**config.mk**
```make
export PLATFORM = asap7
export DESIGN_NAME = dmem_arbiter
export DESIGN_NICKNAME = d
export VERILOG_FILES = /design/src/rtl/dmem_pkg.sv /design/src/rtl/rr_arb2.sv /design/src/rtl/dmem_arbiter.sv
export SDC_FILE = /design/constraint.sdc
export NUM_CORES = 1
export LEC_CHECK = 0
export ABC_AREA = 1
export BUFFER_PORTS_ARGS = -buffer_cell BUFx2_ASAP7_75t_R
export CAP_MARGIN = 20
export CORE_MARGIN = 1.2
export CORE_UTILIZATION = 50
export CORNER = BC
export CTS_CLUSTER_DIAMETER = 20
export DETAILED_ROUTE_END_ITERATION = 8
export PLACE_DENSITY_LB_ADDON = 0.08
export SLEW_MARGIN = 20
export SYNTH_ARGS = -nofsm -noshare
export SYNTH_HDL_FRONTEND = slang
export SYNTH_SLANG_ARGS = --single-unit
```
**constraint.sdc**
```tcl
# times in ps, capacitances in fF
create_clock -name clk -period 254 [get_ports clk]
set_input_delay 38.1 -clock clk [delete_from_list [all_inputs] [get_ports clk]]
set_output_delay 38.1 -clock clk [all_outputs]
set_load 2 [all_outputs]
```
**src/rtl/dmem_pkg.sv**
```systemverilog
// ---------------------------------------------------------------------------
// dmem_pkg
// Shared definitions for the data-memory arbiter slice: default address and
// data widths, the two memory-mapped I/O port addresses, and the state and
// owner enumerations used by dmem_arbiter and rr_arb2.
// ---------------------------------------------------------------------------
package dmem_pkg;

  localparam int DMEM_ADDR_W = 10;
  localparam int DMEM_DATA_W = 8;

  localparam logic [9:0] IN_PORT_ADDR  = 10'h3FE;
  localparam logic [9:0] OUT_PORT_ADDR = 10'h3FF;

  typedef enum logic [1:0] {
    IDLE   = 2'd0,
    ACCESS = 2'd1,
    RESP   = 2'd2
  } state_t;

  typedef enum logic {
    OWN_CPU = 1'b0,
    OWN_DMA = 1'b1
  } owner_t;

endpackage

```
**src/rtl/rr_arb2.sv**
```systemverilog
// ---------------------------------------------------------------------------
// rr_arb2
// Combinational two-way round-robin pick between the CPU and the DMA engine.
// On a tie the requester that did not own the previous access wins.
//
// Ports:
//   req_cpu      in   CPU request
//   req_dma      in   DMA request
//   last_owner   in   owner of the most recent completed access
//   grant_valid  out  at least one request present
//   grant_owner  out  selected requester (meaningful when grant_valid)
// ---------------------------------------------------------------------------
module rr_arb2
  import dmem_pkg::*;
(
  input  logic   req_cpu,
  input  logic   req_dma,
  input  owner_t last_owner,
  output logic   grant_valid,
  output owner_t grant_owner
);

  // A lone request is granted directly; a tie goes to whoever waited last.
  always_comb begin
    grant_valid = req_cpu | req_dma;
    grant_owner = OWN_CPU;
    if (req_cpu && req_dma) begin
      grant_owner = (last_owner == OWN_CPU) ? OWN_DMA : OWN_CPU;
    end else if (req_dma) begin
      grant_owner = OWN_DMA;
    end
  end

endmodule

```
**src/rtl/dmem_arbiter.sv**
```systemverilog
// ---------------------------------------------------------------------------
// dmem_arbiter
// Shares a single-port data memory between the CPU load/store path and the
// DMA engine. Each access is latched in IDLE, drives the memory enables for
// exactly one cycle in ACCESS, and is acknowledged with registered read data
// in RESP, giving one access every three cycles.
//
// Optional feature macro: DMEM_ARB_IO_PORTS_EN
//   When defined, addresses IN_PORT_ADDR / OUT_PORT_ADDR are decoded here as
//   an input port and an output port register instead of reaching memory.
//   When undefined, those addresses go to memory and reads of them return 0.
//
// Ports:
//   clk, rst                        clock, synchronous active-high reset
//   in_cpu_req/addr/we/wdata        CPU request, held until out_cpu_ack
//   out_cpu_ack                     one-cycle CPU completion pulse
//   in_dma_req/addr/we/wdata        DMA request, held until out_dma_ack
//   out_dma_ack                     one-cycle DMA completion pulse
//   out_rdata                       read data, valid with the owner's ack
//   out_busy                        high in ACCESS and RESP
//   in_mem_rdata                    memory read data
//   in_port_data                    input port value (macro only)
//   out_port_data                   output port register (macro only)
//   out_port_strobe                 output port write pulse (macro only)
//   out_mem_addr/write_en/read_en/wdata   memory control
// ---------------------------------------------------------------------------
module dmem_arbiter
  import dmem_pkg::*;
#(
  parameter int ADDR_W = DMEM_ADDR_W,
  parameter int DATA_W = DMEM_DATA_W
) (
  input  logic              clk,
  input  logic              rst,
  input  logic              in_cpu_req,
  input  logic [ADDR_W-1:0] in_cpu_addr,
  input  logic              in_cpu_we,
  input  logic [DATA_W-1:0] in_cpu_wdata,
  output logic              out_cpu_ack,
  input  logic              in_dma_req,
  input  logic [ADDR_W-1:0] in_dma_addr,
  input  logic              in_dma_we,
  input  logic [DATA_W-1:0] in_dma_wdata,
  output logic              out_dma_ack,
  output logic [DATA_W-1:0] out_rdata,
  output logic              out_busy,
  input  logic [DATA_W-1:0] in_mem_rdata,
`ifdef DMEM_ARB_IO_PORTS_EN
  input  logic [DATA_W-1:0] in_port_data,
  output logic [DATA_W-1:0] out_port_data,
  output logic              out_port_strobe,
`endif
  output logic [ADDR_W-1:0] out_mem_addr,
  output logic              out_mem_write_en,
  output logic              out_mem_read_en,
  output logic [DATA_W-1:0] out_mem_wdata
);

  state_t            state_q, state_d;
  logic [ADDR_W-1:0] addr_q;
  logic              we_q;
  logic [DATA_W-1:0] wdata_q;
  owner_t            owner_q;
  owner_t            last_owner_q;
  logic [DATA_W-1:0] rdata_q;

  logic              grant_valid;
  owner_t            grant_owner;
  logic              is_in_port;
  logic              is_out_port;
  logic              io_hit;
  logic [DATA_W-1:0] read_value;

`ifdef DMEM_ARB_IO_PORTS_EN
  logic [DATA_W-1:0] port_data_q;
  logic              port_strobe_q;
`endif

  rr_arb2 u_rr_arb2 (
    .req_cpu     (in_cpu_req),
    .req_dma     (in_dma_req),
    .last_owner  (last_owner_q),
    .grant_valid (grant_valid),
    .grant_owner (grant_owner)
  );

  assign is_in_port  = (addr_q == ADDR_W'(IN_PORT_ADDR));
  assign is_out_port = (addr_q == ADDR_W'(OUT_PORT_ADDR));

  // Port addresses are claimed by the arbiter itself when the I/O feature is
  // built in; otherwise they pass to memory, but the captured value is forced
  // to zero because the memory leaves its data bus floating for them.
`ifdef DMEM_ARB_IO_PORTS_EN
  assign io_hit     = is_in_port | is_out_port;
  assign read_value = is_in_port  ? in_port_data :
                      is_out_port ? port_data_q  : in_mem_rdata;
`else
  assign io_hit     = 1'b0;
  assign read_value = (is_in_port | is_out_port) ? '0 : in_mem_rdata;
`endif

  always_ff @(posedge clk) begin
    if (rst) state_q <= IDLE;
    else     state_q <= state_d;
  end

  // Next-state and output decode. The write enable is additionally gated by
  // rst so an access interrupted by reset can never corrupt memory.
  always_comb begin
    state_d          = state_q;
    out_busy         = 1'b0;
    out_cpu_ack      = 1'b0;
    out_dma_ack      = 1'b0;
    out_mem_addr     = '0;
    out_mem_wdata    = '0;
    out_mem_write_en = 1'b0;
    out_mem_read_en  = 1'b0;
    case (state_q)
      IDLE: begin
        if (grant_valid) state_d = ACCESS;
      end
      ACCESS: begin
        out_busy      = 1'b1;
        out_mem_addr  = addr_q;
        out_mem_wdata = wdata_q;
        if (!io_hit) begin
          out_mem_write_en = we_q & ~rst;
          out_mem_read_en  = ~we_q;
        end
        state_d = RESP;
      end
      RESP: begin
        out_busy    = 1'b1;
        out_cpu_ack = (owner_q == OWN_CPU);
        out_dma_ack = (owner_q == OWN_DMA);
        state_d     = IDLE;
      end
      default: state_d = IDLE;
    endcase
  end

  // Request latch, read capture and round-robin history. Request fields are
  // only looked at on the IDLE grant edge; last_owner moves at the end of
  // ACCESS so a dropped (reset) access does not disturb the rotation.
  always_ff @(posedge clk) begin
    if (rst) begin
      addr_q       <= '0;
      we_q         <= 1'b0;
      wdata_q      <= '0;
      owner_q      <= OWN_CPU;
      last_owner_q <= OWN_DMA;
      rdata_q      <= '0;
`ifdef DMEM_ARB_IO_PORTS_EN
      port_data_q   <= '0;
      port_strobe_q <= 1'b0;
`endif
    end else begin
`ifdef DMEM_ARB_IO_PORTS_EN
      port_strobe_q <= 1'b0;
`endif
      case (state_q)
        IDLE: begin
          if (grant_valid) begin
            owner_q <= grant_owner;
            if (grant_owner == OWN_DMA) begin
              addr_q  <= in_dma_addr;
              we_q    <= in_dma_we;
              wdata_q <= in_dma_wdata;
            end else begin
              addr_q  <= in_cpu_addr;
              we_q    <= in_cpu_we;
              wdata_q <= in_cpu_wdata;
            end
          end
        end
        ACCESS: begin
          last_owner_q <= owner_q;
          if (!we_q) rdata_q <= read_value;
`ifdef DMEM_ARB_IO_PORTS_EN
          if (we_q && is_out_port) begin
            port_data_q   <= wdata_q;
            port_strobe_q <= 1'b1;
          end
`endif
        end
        default: ;
      endcase
    end
  end

  assign out_rdata = rdata_q;

`ifdef DMEM_ARB_IO_PORTS_EN
  assign out_port_data   = port_data_q;
  assign out_port_strobe = port_strobe_q;
`endif

endmodule

```
**asap7_excerpts/config.mk**
```make
# From asap7/config.mk (excerpt)
# The design's config.mk overrides what is set with ?=.
export DONT_USE_CELLS          = *x1p*_ASAP7* *xp*_ASAP7*
export DONT_USE_CELLS          += SDF* ICG*
export MIN_ROUTING_LAYER       ?= M2
export MIN_CLK_ROUTING_LAYER   ?= M4
export MAX_ROUTING_LAYER       ?= M7
```
**asap7_excerpts/tech.lef**
```lef
# From asap7/lef/asap7_tech_1x_201209.lef (excerpt)
LAYER M2
  TYPE ROUTING ;
  DIRECTION HORIZONTAL ;
  WIDTH 0.018 ;
  PITCH 0.045 0.036 ;
END M2
LAYER M3
  TYPE ROUTING ;
  DIRECTION VERTICAL ;
  PITCH 0.036 ;
  WIDTH 0.018 ;
END M3
LAYER M4
  TYPE ROUTING ;
  DIRECTION HORIZONTAL ;
  PITCH 0.048 ;
  WIDTH 0.024 ;
END M4
LAYER M5
  TYPE ROUTING ;
  DIRECTION VERTICAL ;
  PITCH 0.048 ;
  WIDTH 0.024 ;
END M5
LAYER M6
  TYPE ROUTING ;
  DIRECTION HORIZONTAL ;
  PITCH 0.064 ;
  WIDTH 0.032 ;
END M6
LAYER M7
  TYPE ROUTING ;
  DIRECTION VERTICAL ;
  PITCH 0.064 ;
  WIDTH 0.032 ;
  TYPE ROUTING ;
  DIRECTION VERTICAL ;
END M7
# From asap7/lef/asap7sc7p5t_28_R_1x_220121a.lef (excerpt)
SITE asap7sc7p5t
  CLASS CORE ;
  SIZE 0.054 BY 0.270 ;
END asap7sc7p5t
```
**asap7_excerpts/setRC.tcl**
```tcl
# From asap7/setRC.tcl (excerpt)
# Resistance in kohm and capacitance in fF, per um of wire. Final timing uses extracted values instead.
set_layer_rc -layer M2 -resistance 4.62311E-02 -capacitance 1.84542E-01
set_layer_rc -layer M3 -resistance 3.63251E-02 -capacitance 1.53955E-01
set_layer_rc -layer M4 -resistance 2.03083E-02 -capacitance 1.89434E-01
set_layer_rc -layer M5 -resistance 1.93005E-02 -capacitance 1.71593E-01
set_layer_rc -layer M6 -resistance 1.18619E-02 -capacitance 1.76146E-01
set_layer_rc -layer M7 -resistance 1.25311E-02 -capacitance 1.47030E-01
set_wire_rc -signal -resistance 3.23151E-02 -capacitance 1.73323E-01
set_wire_rc -clock -resistance 5.13971E-02 -capacitance 1.44549E-01
```
**asap7_excerpts/cells.lib**
```liberty
/* Parts of the Liberty data used for synthesis and timing (excerpt, values as in the source). It
   holds, for a selection of cell families, the type with the most instances after synthesis of the
   first run. Some cells of the worst setup path after layout of the first run are included. Delay
   tables are given for some arcs of that path. All files have the units and conditions of the
   first. Everything else is left out. */
/* asap7/lib/NLDM/asap7sc7p5t_AO_RVT_FF_nldm_211120.lib.gz */
library (asap7sc7p5t_AO_RVT_FF_nldm_211120) {
  delay_model : table_lookup;
  capacitive_load_unit (1,ff);
  leakage_power_unit : "1pW";
  time_unit : "1ps";
  voltage_unit : "1V";
  nom_temperature : 0;
  nom_voltage : 0.77;
  operating_conditions (PVT_0P77V_0C) {
    process : 1;
    temperature : 0;
    voltage : 0.77;
  }
  cell (AOI21x1_ASAP7_75t_R) {
    area : 0.11664;
    leakage_power () {
      value : 80.7926;
    }
    pin (Y) {
      direction : output;
      function : "(!A1 * !B) + (!A2 * !B)";
    }
    pin (A1) {
      direction : input;
      capacitance : 1.23979;
      rise_capacitance : 1.22328;
      fall_capacitance : 1.23979;
    }
    pin (A2) {
      direction : input;
      capacitance : 1.08977;
      rise_capacitance : 1.08884;
      fall_capacitance : 1.08977;
    }
    pin (B) {
      direction : input;
      capacitance : 1.24162;
      rise_capacitance : 1.24162;
      fall_capacitance : 1.23913;
    }
  }
}
/* asap7/lib/NLDM/asap7sc7p5t_INVBUF_RVT_FF_nldm_220122.lib.gz */
library (asap7sc7p5t_INVBUF_RVT_FF_nldm_211120) {
  lu_table_template (delay_template_7x7_x1) {
    variable_1 : input_net_transition;
    variable_2 : total_output_net_capacitance;
  }
  cell (BUFx2_ASAP7_75t_R) {
    area : 0.0729;
    pin (Y) {
      direction : output;
      function : "A";
      timing () {
        related_pin : "A";
        timing_sense : positive_unate;
        timing_type : combinational;
        cell_fall (delay_template_7x7_x1) {
          index_1 ("5, 10, 20, 40, 80, 160, 320");
          index_2 ("1.44, 2.88, 5.76, 11.52, 23.04, 46.08, 92.16");
          values ( \
            "13.3951, 15.6055, 19.421, 26.363, 39.8217, 66.6058, 120.096", \
            "15.033, 17.2451, 21.0313, 27.9712, 41.4448, 68.2199, 121.71", \
            "18.1586, 20.3794, 24.1683, 31.066, 44.5322, 71.325, 124.821", \
            "22.9131, 25.2633, 29.1814, 36.1697, 49.6531, 76.4239, 129.922", \
            "29.5341, 32.0679, 36.0939, 43.2757, 56.7233, 83.4518, 136.725", \
            "38.7051, 41.5085, 45.8997, 53.2235, 66.7106, 93.3994, 146.873", \
            "51.8613, 55.0698, 59.9474, 67.7138, 81.4166, 108.192, 161.789" \
          );
        }
      }
    }
    pin (A) {
      direction : input;
      capacitance : 0.577042;
      rise_capacitance : 0.577042;
      fall_capacitance : 0.576706;
    }
  }
  cell (INVx1_ASAP7_75t_R) {
    area : 0.04374;
    leakage_power () {
      value : 32.6162;
    }
    pin (Y) {
      direction : output;
      function : "!A";
    }
    pin (A) {
      direction : input;
      capacitance : 0.683716;
      rise_capacitance : 0.683678;
      fall_capacitance : 0.683716;
    }
  }
  cell (INVx3_ASAP7_75t_R) {
    area : 0.0729;
    pin (Y) {
      direction : output;
      function : "!A";
      timing () {
        related_pin : "A";
        timing_sense : negative_unate;
        timing_type : combinational;
        cell_rise (delay_template_7x7_x1) {
          index_1 ("5, 10, 20, 40, 80, 160, 320");
          index_2 ("1.44, 2.88, 5.76, 11.52, 23.04, 46.08, 92.16");
          values ( \
            "4.33433, 5.65107, 8.23892, 13.3623, 23.5217, 43.7981, 84.3737", \
            "5.52383, 7.24391, 9.95335, 15.153, 25.1597, 45.4934, 86.1484", \
            "7.22276, 9.47072, 13.0249, 18.538, 28.7518, 48.9035, 89.4119", \
            "9.57215, 12.661, 17.4437, 24.6843, 35.7871, 55.9873, 96.3347", \
            "12.9264, 17.0005, 23.4641, 32.9358, 47.7739, 70.1984, 110.854", \
            "17.9092, 23.2924, 31.8372, 44.9038, 64.3855, 94.2093, 139.247", \
            "25.3584, 32.4478, 43.6872, 61.1956, 87.5443, 127.245, 186.824" \
          );
        }
      }
    }
    pin (A) {
      direction : input;
      capacitance : 1.95945;
      rise_capacitance : 1.95867;
      fall_capacitance : 1.95945;
    }
  }
}
/* asap7/lib/NLDM/asap7sc7p5t_OA_RVT_FF_nldm_211120.lib.gz */
library (asap7sc7p5t_OA_RVT_FF_nldm_211120) {
  cell (OAI21x1_ASAP7_75t_R) {
    area : 0.11664;
    leakage_power () {
      value : 91.5746;
    }
    pin (Y) {
      direction : output;
      function : "(!A1 * !A2) + (!B)";
    }
    pin (A1) {
      direction : input;
      capacitance : 1.23921;
      rise_capacitance : 1.23921;
      fall_capacitance : 1.22492;
    }
    pin (A2) {
      direction : input;
      capacitance : 1.07892;
      rise_capacitance : 1.07761;
      fall_capacitance : 1.07892;
    }
    pin (B) {
      direction : input;
      capacitance : 1.37889;
      rise_capacitance : 1.37827;
      fall_capacitance : 1.37889;
    }
  }
}
/* asap7/lib/NLDM/asap7sc7p5t_SEQ_RVT_FF_nldm_220123.lib */
library (asap7sc7p5t_SEQ_RVT_FF_nldm_220123) {
  cell (DFFHQNx1_ASAP7_75t_R) {
    area : 0.2916;
    leakage_power () {
      value : 150.698;
    }
    pin (QN) {
      direction : output;
      function : "IQN";
    }
    pin (CLK) {
      direction : input;
      capacitance : 0.52201;
      rise_capacitance : 0.517449;
      fall_capacitance : 0.52201;
    }
    pin (D) {
      direction : input;
      capacitance : 0.62135;
      rise_capacitance : 0.62135;
      fall_capacitance : 0.619256;
    }
    ff (IQN,IQNN) {
      clocked_on : "CLK";
      next_state : "!D";
    }
  }
}
```
==> Cells and area after synthesis of the first run, for the excerpt's cell types <==
{ "synth_cells_by_type": {"columns": ["lib_cell", "n", "area_um2"], "rows": [
  ["INVx1", 48, 2.100],
  ["DFFHQNx1", 31, 9.040],
  ["OAI21x1", 31, 3.616],
  ["AOI21x1", 28, 3.266],
  ["BUFx2", 5, 0.364],
  ["INVx3", 1, 0.073],
  ["other types (16)", 93, 9.200],
  ["all cells", 237, 27.658]
]} }

==> Slew, load and delay along the final worst setup path of the first run <==
With extracted wires. A load is pins plus wire; the timer also models wire resistance, so a delay can differ from the table's value at that load.
{ "layout_path_start": {"path_type": "register to output", "launch_clk_at_ps": 36.3} }
{ "layout_arcs": {"columns": ["lib_cell", "arc", "edges", "input_wire_delay_ps", "in_slew_ps", "fanout", "load_fF", "arc_delay_ps", "out_arrival_ps"], "rows": [
  ["DFFHQNx1", "CLK -> QN", "rise -> fall", 0.0, 20.8, 11, 10.56, 66.6, 102.8],
  ["INVx3", "A -> Y", "fall -> rise", 1.3, 64.6, 3, 3.93, 17.3, 121.5],
  ["NOR2x2", "B -> Y", "rise -> fall", 0.4, 22.1, 4, 4.90, 14.8, 136.6],
  ["NAND2x2", "B -> Y", "fall -> rise", 0.2, 24.7, 9, 8.68, 22.2, 159.1],
  ["INVx4", "A -> Y", "rise -> fall", 1.2, 34.7, 9, 11.74, 17.1, 177.4],
  ["BUFx2", "A -> Y", "fall -> fall", 0.5, 23.2, 1, 2.16, 19.9, 197.9]
]} }
{ "layout_capture": {"arrival_time_ps": 198.1, "required_ps": 215.9, "slack_ps": 17.8} }

==> impl_metrics.csv, run 1 <==
group,metric,value,unit
synth,syn_area_per_cell,0.117,sq um
placement,place_congestion,0.532,
cts,numCtsBuffers,5,
die,die_area,96.8,sq um
die,die_h,9.84,um
synth,ys_ff_latch,31,
timing,skew,3.08,ps
drt,first_iter_violations,33,
global_route,grt_pass1_wl,859,um
setup_path,cp_top_family,"flip-flops",
timing,finalHoldViolations,0,
timing,period_needed,236,ps
cts,clk_pin_slew,21,ps
synth,synth_common_cells,"48 x INVx1, 31 x DFFHQNx1, 31 x OAI21x1",
synth,seq_area_frac_synth,32.7,%
synth,ys_warn_count,1,
setup_path,crit_path_start_kind,"flop",
setup_path,path_class,"reg -> out",
cts,numClockSinks,31,
cells_and_area,area_growth,23.7,%
cts,h-tree-depth,2,
synth,synthTopCellsByArea,"DFFHQNx1 33%, OAI21x1 13%, AOI21x1 12%",
setup_path,cp_slowest_cell,"DFFHQNx1",
die,core-area,51.6,sq um
cts,clk_path_buf_depth,2,
drt,antenna_left,0,
setup_path,end_kind,"output pin",
die,num_io_pins,81,
synth,postSynthCellCount,237,
setup_path,cp_slowest_stage_delay,67,ps
die,fp.dieW,9.84,um
timing,tns,0,ps
die,rows,26,
timing,maxSlewViolCount,0,
cts,cts-resized-gates,0,
timing,max_freq,4230,MHz
synth,yosysUniqueCellTypes,22,
cts,clock_latency,37,ps
global_route,grt_pass1_vias,2027,
global_route,grt_overflow,0,
synth,synth_most_common_cell,"INVx1",
timing,finalSetupViolations,0,
status,status,"completed",
synth,synth_area,27.7,sq um
drt,viasPerCell,5.71,
pwr,power_density,14700,nW/um^2
setup_path,arrival,198,ps
timing,relSlewSlack,57.8,%
cells_and_area,antenna_cells,0,
drt,drt-wirelength-per-cell,1.44,um
synth,async_flop_share,0,%
timing,worst_pin_slew,135,ps
cells_and_area,final_cell_area,34.2,sq um
setup_path,crit_fanout,11,
placement,post-dp-hpwl,414,um
synth,ys.flop_type,"DFFHQNx1",
setup_path,worstPathRequired,216,ps
cells_and_area,drive_above_1_share,38.3,%
cts,cts_tree,"built",
drt,vias,2085,
pwr,power.leakage,18.4,nW
timing,period_share,93.0,%
synth,yosysTopAreaCell,"DFFHQNx1",
drt,drt-total-wl,526,um
die,floorplan.initialDensity,53.6,%
placement,io_buffer_count,80,
timing,rsz0062_at_grt,"false",
cts,ctsHoldBuffers,0,
job,drv_cap,0,
global_route,grt_max_degree,42,
cells_and_area,fin_nets,362,
pwr,ir_worst_vdd,2980,uV
placement,post_dp_cell_area,33.5,sq um
cts,clockRootBuffer,"BUFx2",
setup_path,path_buf_inv,3,
synth,synth_top_area_share,32.7,%
synth,syn_nets,287,
setup_path,crit_path_cell_trace,"INVx3 -> NOR2x2 -> NAND2x2 -> INVx4 -> BUFx2",
cts,cts_setup_buffers,0,
min_path,hold_path_class,"in -> reg",
global_route,grt_usage,6.85,%
cells_and_area,final_util,66.3,%
cells_and_area,num-fill-cells,319,
drt,firstDrtPassIters,2,
drt,drc_errors,0,
==> registers in the layout (all words and copies together) (netlist names) <==
register	count
last_owner_q	1
wdata_q	8
owner_q	1
state_q	2
addr_q	10
we_q	1
out_rdata	8
==> metal layers <==
layer	vias up	share of wire [%]	global-route usage [%]	wire length [um]
M5	0	8.2	4.25	43
M3	127	43	11.8	228
M1	903	-	-	-
M4	43	12	4.05	65
M2	1012	36	13.9	188
M6	0	0	0	0
M7	-	0	0	0
==> report_power, final <==
part	leakage (nW)	internal, mW	switching [mW]
Clock	0.435	0.0503	0.0636
Sequential	4.96	0.212	0.0124
Combinational	13.0	0.0745	0.0915
Total	18.4	0.337	0.167
==> stage by stage <==
stage / hold slack (ps) / instances / total power [mW] / worst slack, ps
global route: 7.98 / 365 / 0.521 / 7.39
global placement: 44.9 / 357 / 0.398 / 58.6
floorplan: 38.3 / 237 / 0.367 / 92.8
detailed placement: 45.0 / 357 / 0.399 / 55.1
CTS: 9.14 / 365 / 0.507 / 16.7
finish: 10.1 / 365 / 0.504 / 17.8
==> worst min-delay path, delay by kind of cell <==
| kind | cells | cell delay [ps] |
|---|---|---|
| AO/OA/AOI/OAI | 2 | 11 |
| buffers and inverters | 1 | 11 |
==> cells in the final DEF (no fill, tap or decap) <==
master and count:
INVx3 1, NAND3x1 1, NAND2x1 19, BUFx3 4, XOR2x2 1, AND2x2 1, NOR2x2 2, INVx2 1
OA21x2 19, NOR2x1 3, AOI21x1 28, INVx4 2, BUFx2 86, AND3x1 22, BUFx4f 2, INVx1 48
NAND2x2 1, OR3x1 1, DFFHQNx1 31, OAI21x1 31, AO21x1 9
==> cell type report <==
cell class              instances  area [sq um]  area share, %
clock buffers                   8         0.671           1.96
inverters                      52          2.41           7.03
multi-input cells             138          14.4           42.1
flip-flops and latches         31          9.04           26.4
well taps                      52          1.52           4.43
repair buffers                 84          6.18           18.1
==> path summary, 6_finish.rpt <==
path | cells after the start | slack (ps) | to | startpoint
worst max-delay path | 5 | 18 | out_mem_read_en | state_q[1]
worst min-delay path | 3 | 10 | out_rdata[3] | in_mem_rdata[3]
worst min register to register | 2 | 45 | out_rdata[4] | out_rdata[4]
worst max register to register | 4 | 54 | owner_q | state_q[1]
==> kinds of logic after synthesis <==
logic type      count (synthesis)  share of synthesized area [%]
compound gates                 87                           34.7
xor+xnor                        1                          0.580
buf+inv                        68                           15.3
flops                          31                           32.7
simple gates                   50                           16.7
Power figures use the tool's default switching activity.
==> run 2: changes to the inputs <==
--- a/config.mk
+++ b/config.mk
@@ -14,6 +14,7 @@
 export CTS_CLUSTER_DIAMETER = 20
 export DETAILED_ROUTE_END_ITERATION = 8
 export PLACE_DENSITY_LB_ADDON = 0.08
+export REMOVE_ABC_BUFFERS = 1
 export SLEW_MARGIN = 20
 export SYNTH_ARGS = -nofsm -noshare
 export SYNTH_HDL_FRONTEND = slang
==> run 2 against run 1 <==
Compared with the run above: clock-buffer cell count unchanged; sequential power hardly changed; first-iteration DRC count is 15% lower; cell area grew 0.43%; core utilization rose by 0.28 points; total power is 0.12% lower; sequential share of layout area decreased by 0.11 points; combinational power about the same; clock power about the same; largest cell class unchanged; largest power group unchanged; highest routed layer unchanged.
==> impl_metrics.csv, run 2 (same netlist as run 1, synthesis figures left out) <==
group,metric,value,unit
status,status,"completed",
placement,place_ws,77.8,ps
placement,io_buffer_count,80,
timing,max_freq,4630,MHz
die,core-area,51.6,sq um
drt,first_iter_violations,28,
setup_path,arrival,178,ps
cts,cts_setup_buffers,0,
cts,numCtsBuffers,5,
die,floorplan.initialDensity,53.6,%
timing,skew,2.84,ps
cells_and_area,largest_reg_flops,10,
die,rows,26,
cts,clk_pin_slew,20,ps
cells_and_area,multi_input_area,14.4,sq um
die,die_area,96.8,sq um
placement,place_congestion,0.531,
placement,post-dp-hpwl,431,um
drt,viasPerCell,5.83,
timing,fin_ws,37.9,ps
setup_path,ff2ff_path_depth,5,
cts,ctsHoldBuffers,0,
timing,finalSetupViolations,0,
timing,maxSlewViolCount,0,
drt,drc_errors,0,
timing,period_share,85.1,%
die,num_io_pins,81,
cells_and_area,seqCellArea,9.04,sq um
drt,drt-wirelength-per-cell,1.46,um
timing,tns,0,ps
cells_and_area,fin_nets,363,
drt,wl_m4,54,um
drt,firstDrtPassIters,2,
min_path,min_path_cells,3,
cells_and_area,top_register,"addr_q",
drt,routedLengthm2,199,um
cts,cts-resized-gates,0,
pwr,ir_worst_vdd,2760,uV
cells_and_area,drive_above_1_share,38.5,%
drt,vias,2133,
global_route,grt_usage,6.94,%
global_route,grt_overflow,0,
drt,antenna_left,0,
pwr,finalPower,504,uW
cells_and_area,final_common_cell,"BUFx2",
setup_path,crit_fanout,9,
setup_path,crit_path_start_kind,"flop",
pwr,power_density,14700,nW/um^2
timing,worst_pin_slew,79.9,ps
setup_path,path_class,"reg -> out",
cells_and_area,antenna_cells,0,
drt,route.m3.wl,237,um
global_route,grt_pass1_vias,2130,
cts,clock_latency,37,ps
timing,period_needed,216,ps
setup_path,worstPathRequired,216,ps
global_route,grt_max_degree,40,
cells_and_area,num-fill-cells,336,
cts,cts_tree,"built",
cells_and_area,mostFrequentLayoutCells,"86 x BUFx2, 48 x INVx1, 31 x OAI21x1, 31 x DFFHQNx1, 28 x AOI21x1",
drt,drt-total-wl,534,um
cts,h-tree-depth,2,
cts,numClockSinks,31,
cells_and_area,area_growth,24.2,%
global_route,grt_pass1_wl,884,um
cells_and_area,final_util,66.6,%
timing,rsz0062_at_grt,"false",
die,die_h,9.84,um
timing,relSlewSlack,75.0,%
placement,post_dp_cell_area,33.7,sq um
setup_path,end_kind,"output pin",
min_path,hold_path_class,"in -> reg",
cts,clk_path_buf_depth,2,
cells_and_area,final_cell_area,34.4,sq um
pwr,power.leakage,18.5,nW
cts,clockRootBuffer,"BUFx2",
die,fp.dieW,9.84,um
job,drv_cap,0,
timing,finalHoldViolations,0,
run 2: changes by cell type in the layout (fill, tap and decap cells not counted):
cell and delta:
BUFx6f +1
run 2: per-layer routing:
layer	vias to the layer above	track usage, %	part of all wire [%]
M1	905	-	-
M2	1056	13.3	37
M3	124	13.1	44
M4	48	3.97	10
M5	0	3.78	7.9
M6	0	0	0
M7	-	0	0
run 2: path summary, 6_finish.rpt:
path                                       from         endpoint  slack (ps)
worst max-delay path                 state_q[1]  out_mem_read_en          38
worst min-delay path            in_mem_rdata[3]     out_rdata[3]          11
worst max register to register       state_q[0]       wdata_q[1]          78
worst min register to register     out_rdata[4]     out_rdata[4]          45
run 2: power breakdown:
| group | internal (mW) | total (mW) | switching (mW) | leakage (nW) |
|---|---|---|---|---|
| logic | 0.0739 | 0.167 | 0.0932 | 13.1 |
| clock network | 0.0503 | 0.113 | 0.0623 | 0.435 |
| registers | 0.212 | 0.224 | 0.0119 | 4.96 |
run 2: area by class of cell:
class | instances | area share (%)
multi-input combinational | 138 | 41.9
sequential | 31 | 26.3
clock buffer | 8 | 1.95
tap | 52 | 4.41
inverter | 52 | 7.00
timing repair buffer | 85 | 18.4
run 2: critical path, cell delays in order (launching register included):
cell and delay (ps):
DFFHQNx1 53, INVx3 13, NOR2x2 13, NAND2x2 22, INVx4 17, BUFx2 20
run 2: metrics by stage:
stage / cells / hold WS [ps]
floorplan: 221 / 38.3
global route: 366 / 7.48
finish: 366 / 10.7
global placement: 358 / 45.2
detailed placement: 358 / 45.1
CTS: 366 / 9.30
==> run 3: changes to the inputs <==
--- a/config.mk
+++ b/config.mk
@@ -14,6 +14,7 @@
 export CTS_CLUSTER_DIAMETER = 20
 export DETAILED_ROUTE_END_ITERATION = 8
 export PLACE_DENSITY_LB_ADDON = 0.08
+export RECOVER_POWER = 100
 export REMOVE_ABC_BUFFERS = 1
 export SLEW_MARGIN = 20
 export SYNTH_ARGS = -nofsm -noshare
==> run 3 against run 2 <==
Compared with the run above: maximum frequency decreased by 3.0%; via count is 0.70% lower; die area did not move; global-route usage stayed put; highest routed layer unchanged.
==> impl_metrics.csv, run 3 (same netlist as run 1, synthesis figures left out) <==
group,metric,value,unit
cts,numClockSinks,31,
cts,cts-resized-gates,0,
setup_path,arrival,185,ps
min_path,hold_path_class,"in -> reg",
die,rows,26,
timing,maxSlewViolCount,0,
setup_path,path_class,"reg -> out",
cells_and_area,num-fill-cells,340,
setup_path,rrSetupSlack,44,ps
cells_and_area,final_util,66.3,%
drt,drc_errors,0,
cells_and_area,area_growth,23.6,%
placement,post-dp-hpwl,431,um
setup_path,end_kind,"output pin",
setup_path,crit_path_start_kind,"flop",
timing,skew,2.82,ps
setup_path,ff2ff_path_depth,5,
setup_path,worstPathRequired,216,ps
global_route,grt_max_degree,40,
cts,clockRootBuffer,"BUFx2",
cts,numCtsBuffers,5,
global_route,grt_usage,6.94,%
min_path,hold-path-endpoint,"out_rdata[3]",
drt,drt-wirelength-per-cell,1.46,um
timing,hold_slack,10.8,ps
timing,max_freq,4490,MHz
timing,tns,0,ps
min_path,min_path_cells,3,
global_route,grt_pass1_vias,2130,
timing,finalHoldViolations,0,
cts,clk_pin_slew,20,ps
drt,drt-total-wl,534,um
setup_path,crit_fanout,9,
timing,period_needed,223,ps
drt,vias,2118,
min_path,min_from,"in_mem_rdata[3]",
setup_path,timing.rr.start,"state_q[1]",
status,status,"completed",
timing,finalSetupViolations,0,
die,die_h,9.84,um
cts,cts_tree,"built",
cells_and_area,mostFrequentLayoutCells,"89 x BUFx2, 48 x INVx1, 31 x OAI21x1, 31 x DFFHQNx1, 28 x AOI21x1",
timing,period_share,87.7,%
cells_and_area,drive_above_1_share,37.9,%
cells_and_area,final_common_cell,"BUFx2",
die,floorplan.initialDensity,53.6,%
pwr,ir_worst_vdd,2770,uV
cts,clk_path_buf_depth,2,
timing,relSlewSlack,55.8,%
pwr,finalPower,503,uW
global_route,grt_pass1_wl,884,um
timing,rsz0062_at_grt,"false",
die,num_io_pins,81,
cts,ctsHoldBuffers,0,
drt,firstDrtPassIters,2,
die,die_area,96.8,sq um
job,drv_cap,0,
cts,cts_setup_buffers,0,
timing,worst_pin_slew,141,ps
global_route,grt_overflow,0,
placement,post-place-cells,358,
pwr,power.leakage,18.3,nW
cells_and_area,antenna_cells,0,
drt,first_iter_violations,41,
die,core-area,51.6,sq um
cells_and_area,fin_nets,363,
drt,antenna_left,0,
cts,h-tree-depth,2,
cells_and_area,layout.cells.non_filler,366,
pwr,power_density,14700,nW/um^2
die,fp.dieW,9.84,um
cells_and_area,top_register,"addr_q",
placement,place_congestion,0.531,
setup_path,rr_endpoint,"wdata_q[1]",
drt,viasPerCell,5.79,
cells_and_area,largest_reg_flops,10,
placement,io_buffer_count,80,
cts,clock_latency,37,ps
run 3: cell types whose count changed in the layout (fill, tap and decap cells not counted):
| cell | change |
|---|---|
| BUFx3 | -3 |
| NOR2x1 | +2 |
| NOR2x2 | -2 |
| BUFx2 | +3 |
run 3: worst max path at each step:
stage,startpoint,to,cells past startpoint
floorplan,state_q[1],addr_q[0],4
global placement,in_dma_req,wdata_q[3],6
detailed placement,state_q[0],wdata_q[7],5
CTS,state_q[1],out_mem_read_en,5
global route,state_q[1],out_mem_read_en,5
finish,state_q[1],out_mem_read_en,5
run 3: cell type report:
type                    count  area (sq um)  share of cell area, %
clock buffers               8         0.671                   1.96
inverters                  52          2.41                   7.04
multi-input cells         138          14.3                   41.7
flip-flops and latches     31          9.04                   26.4
well taps                  52          1.52                   4.43
repair buffers             85          6.28                   18.4
run 3: worst max-delay path, cell delays in order (launching register included):
cell and delay [ps]:
DFFHQNx1 53, INVx3 11, NOR2x1 18, NAND2x2 25
INVx4 17, BUFx2 20
run 3: per-layer routing:
metal	global-route usage, %	part of all wire, %	routed length, um
M2	13.3	38	201
M3	13.1	44	236
M4	3.97	9.9	53
M5	3.78	7.9	42
M6	0	0	0
M7	0	0	0
run 3: power breakdown:
part	internal (mW)	total [mW]	switching (mW)
combinational	0.0739	0.167	0.0926
sequential	0.212	0.224	0.0117
clock	0.0503	0.113	0.0623
run 3: per-stage QoR:
step	setup WS (ps)	instance area, sq um
2_1_floorplan	47.6	25.8
3_3_place_gp	79.5	33.7
3_5_place_dp	77.8	33.7
4_1_cts	36.4	34.4
5_1_grt	21.9	34.2
6_report	31.3	34.2
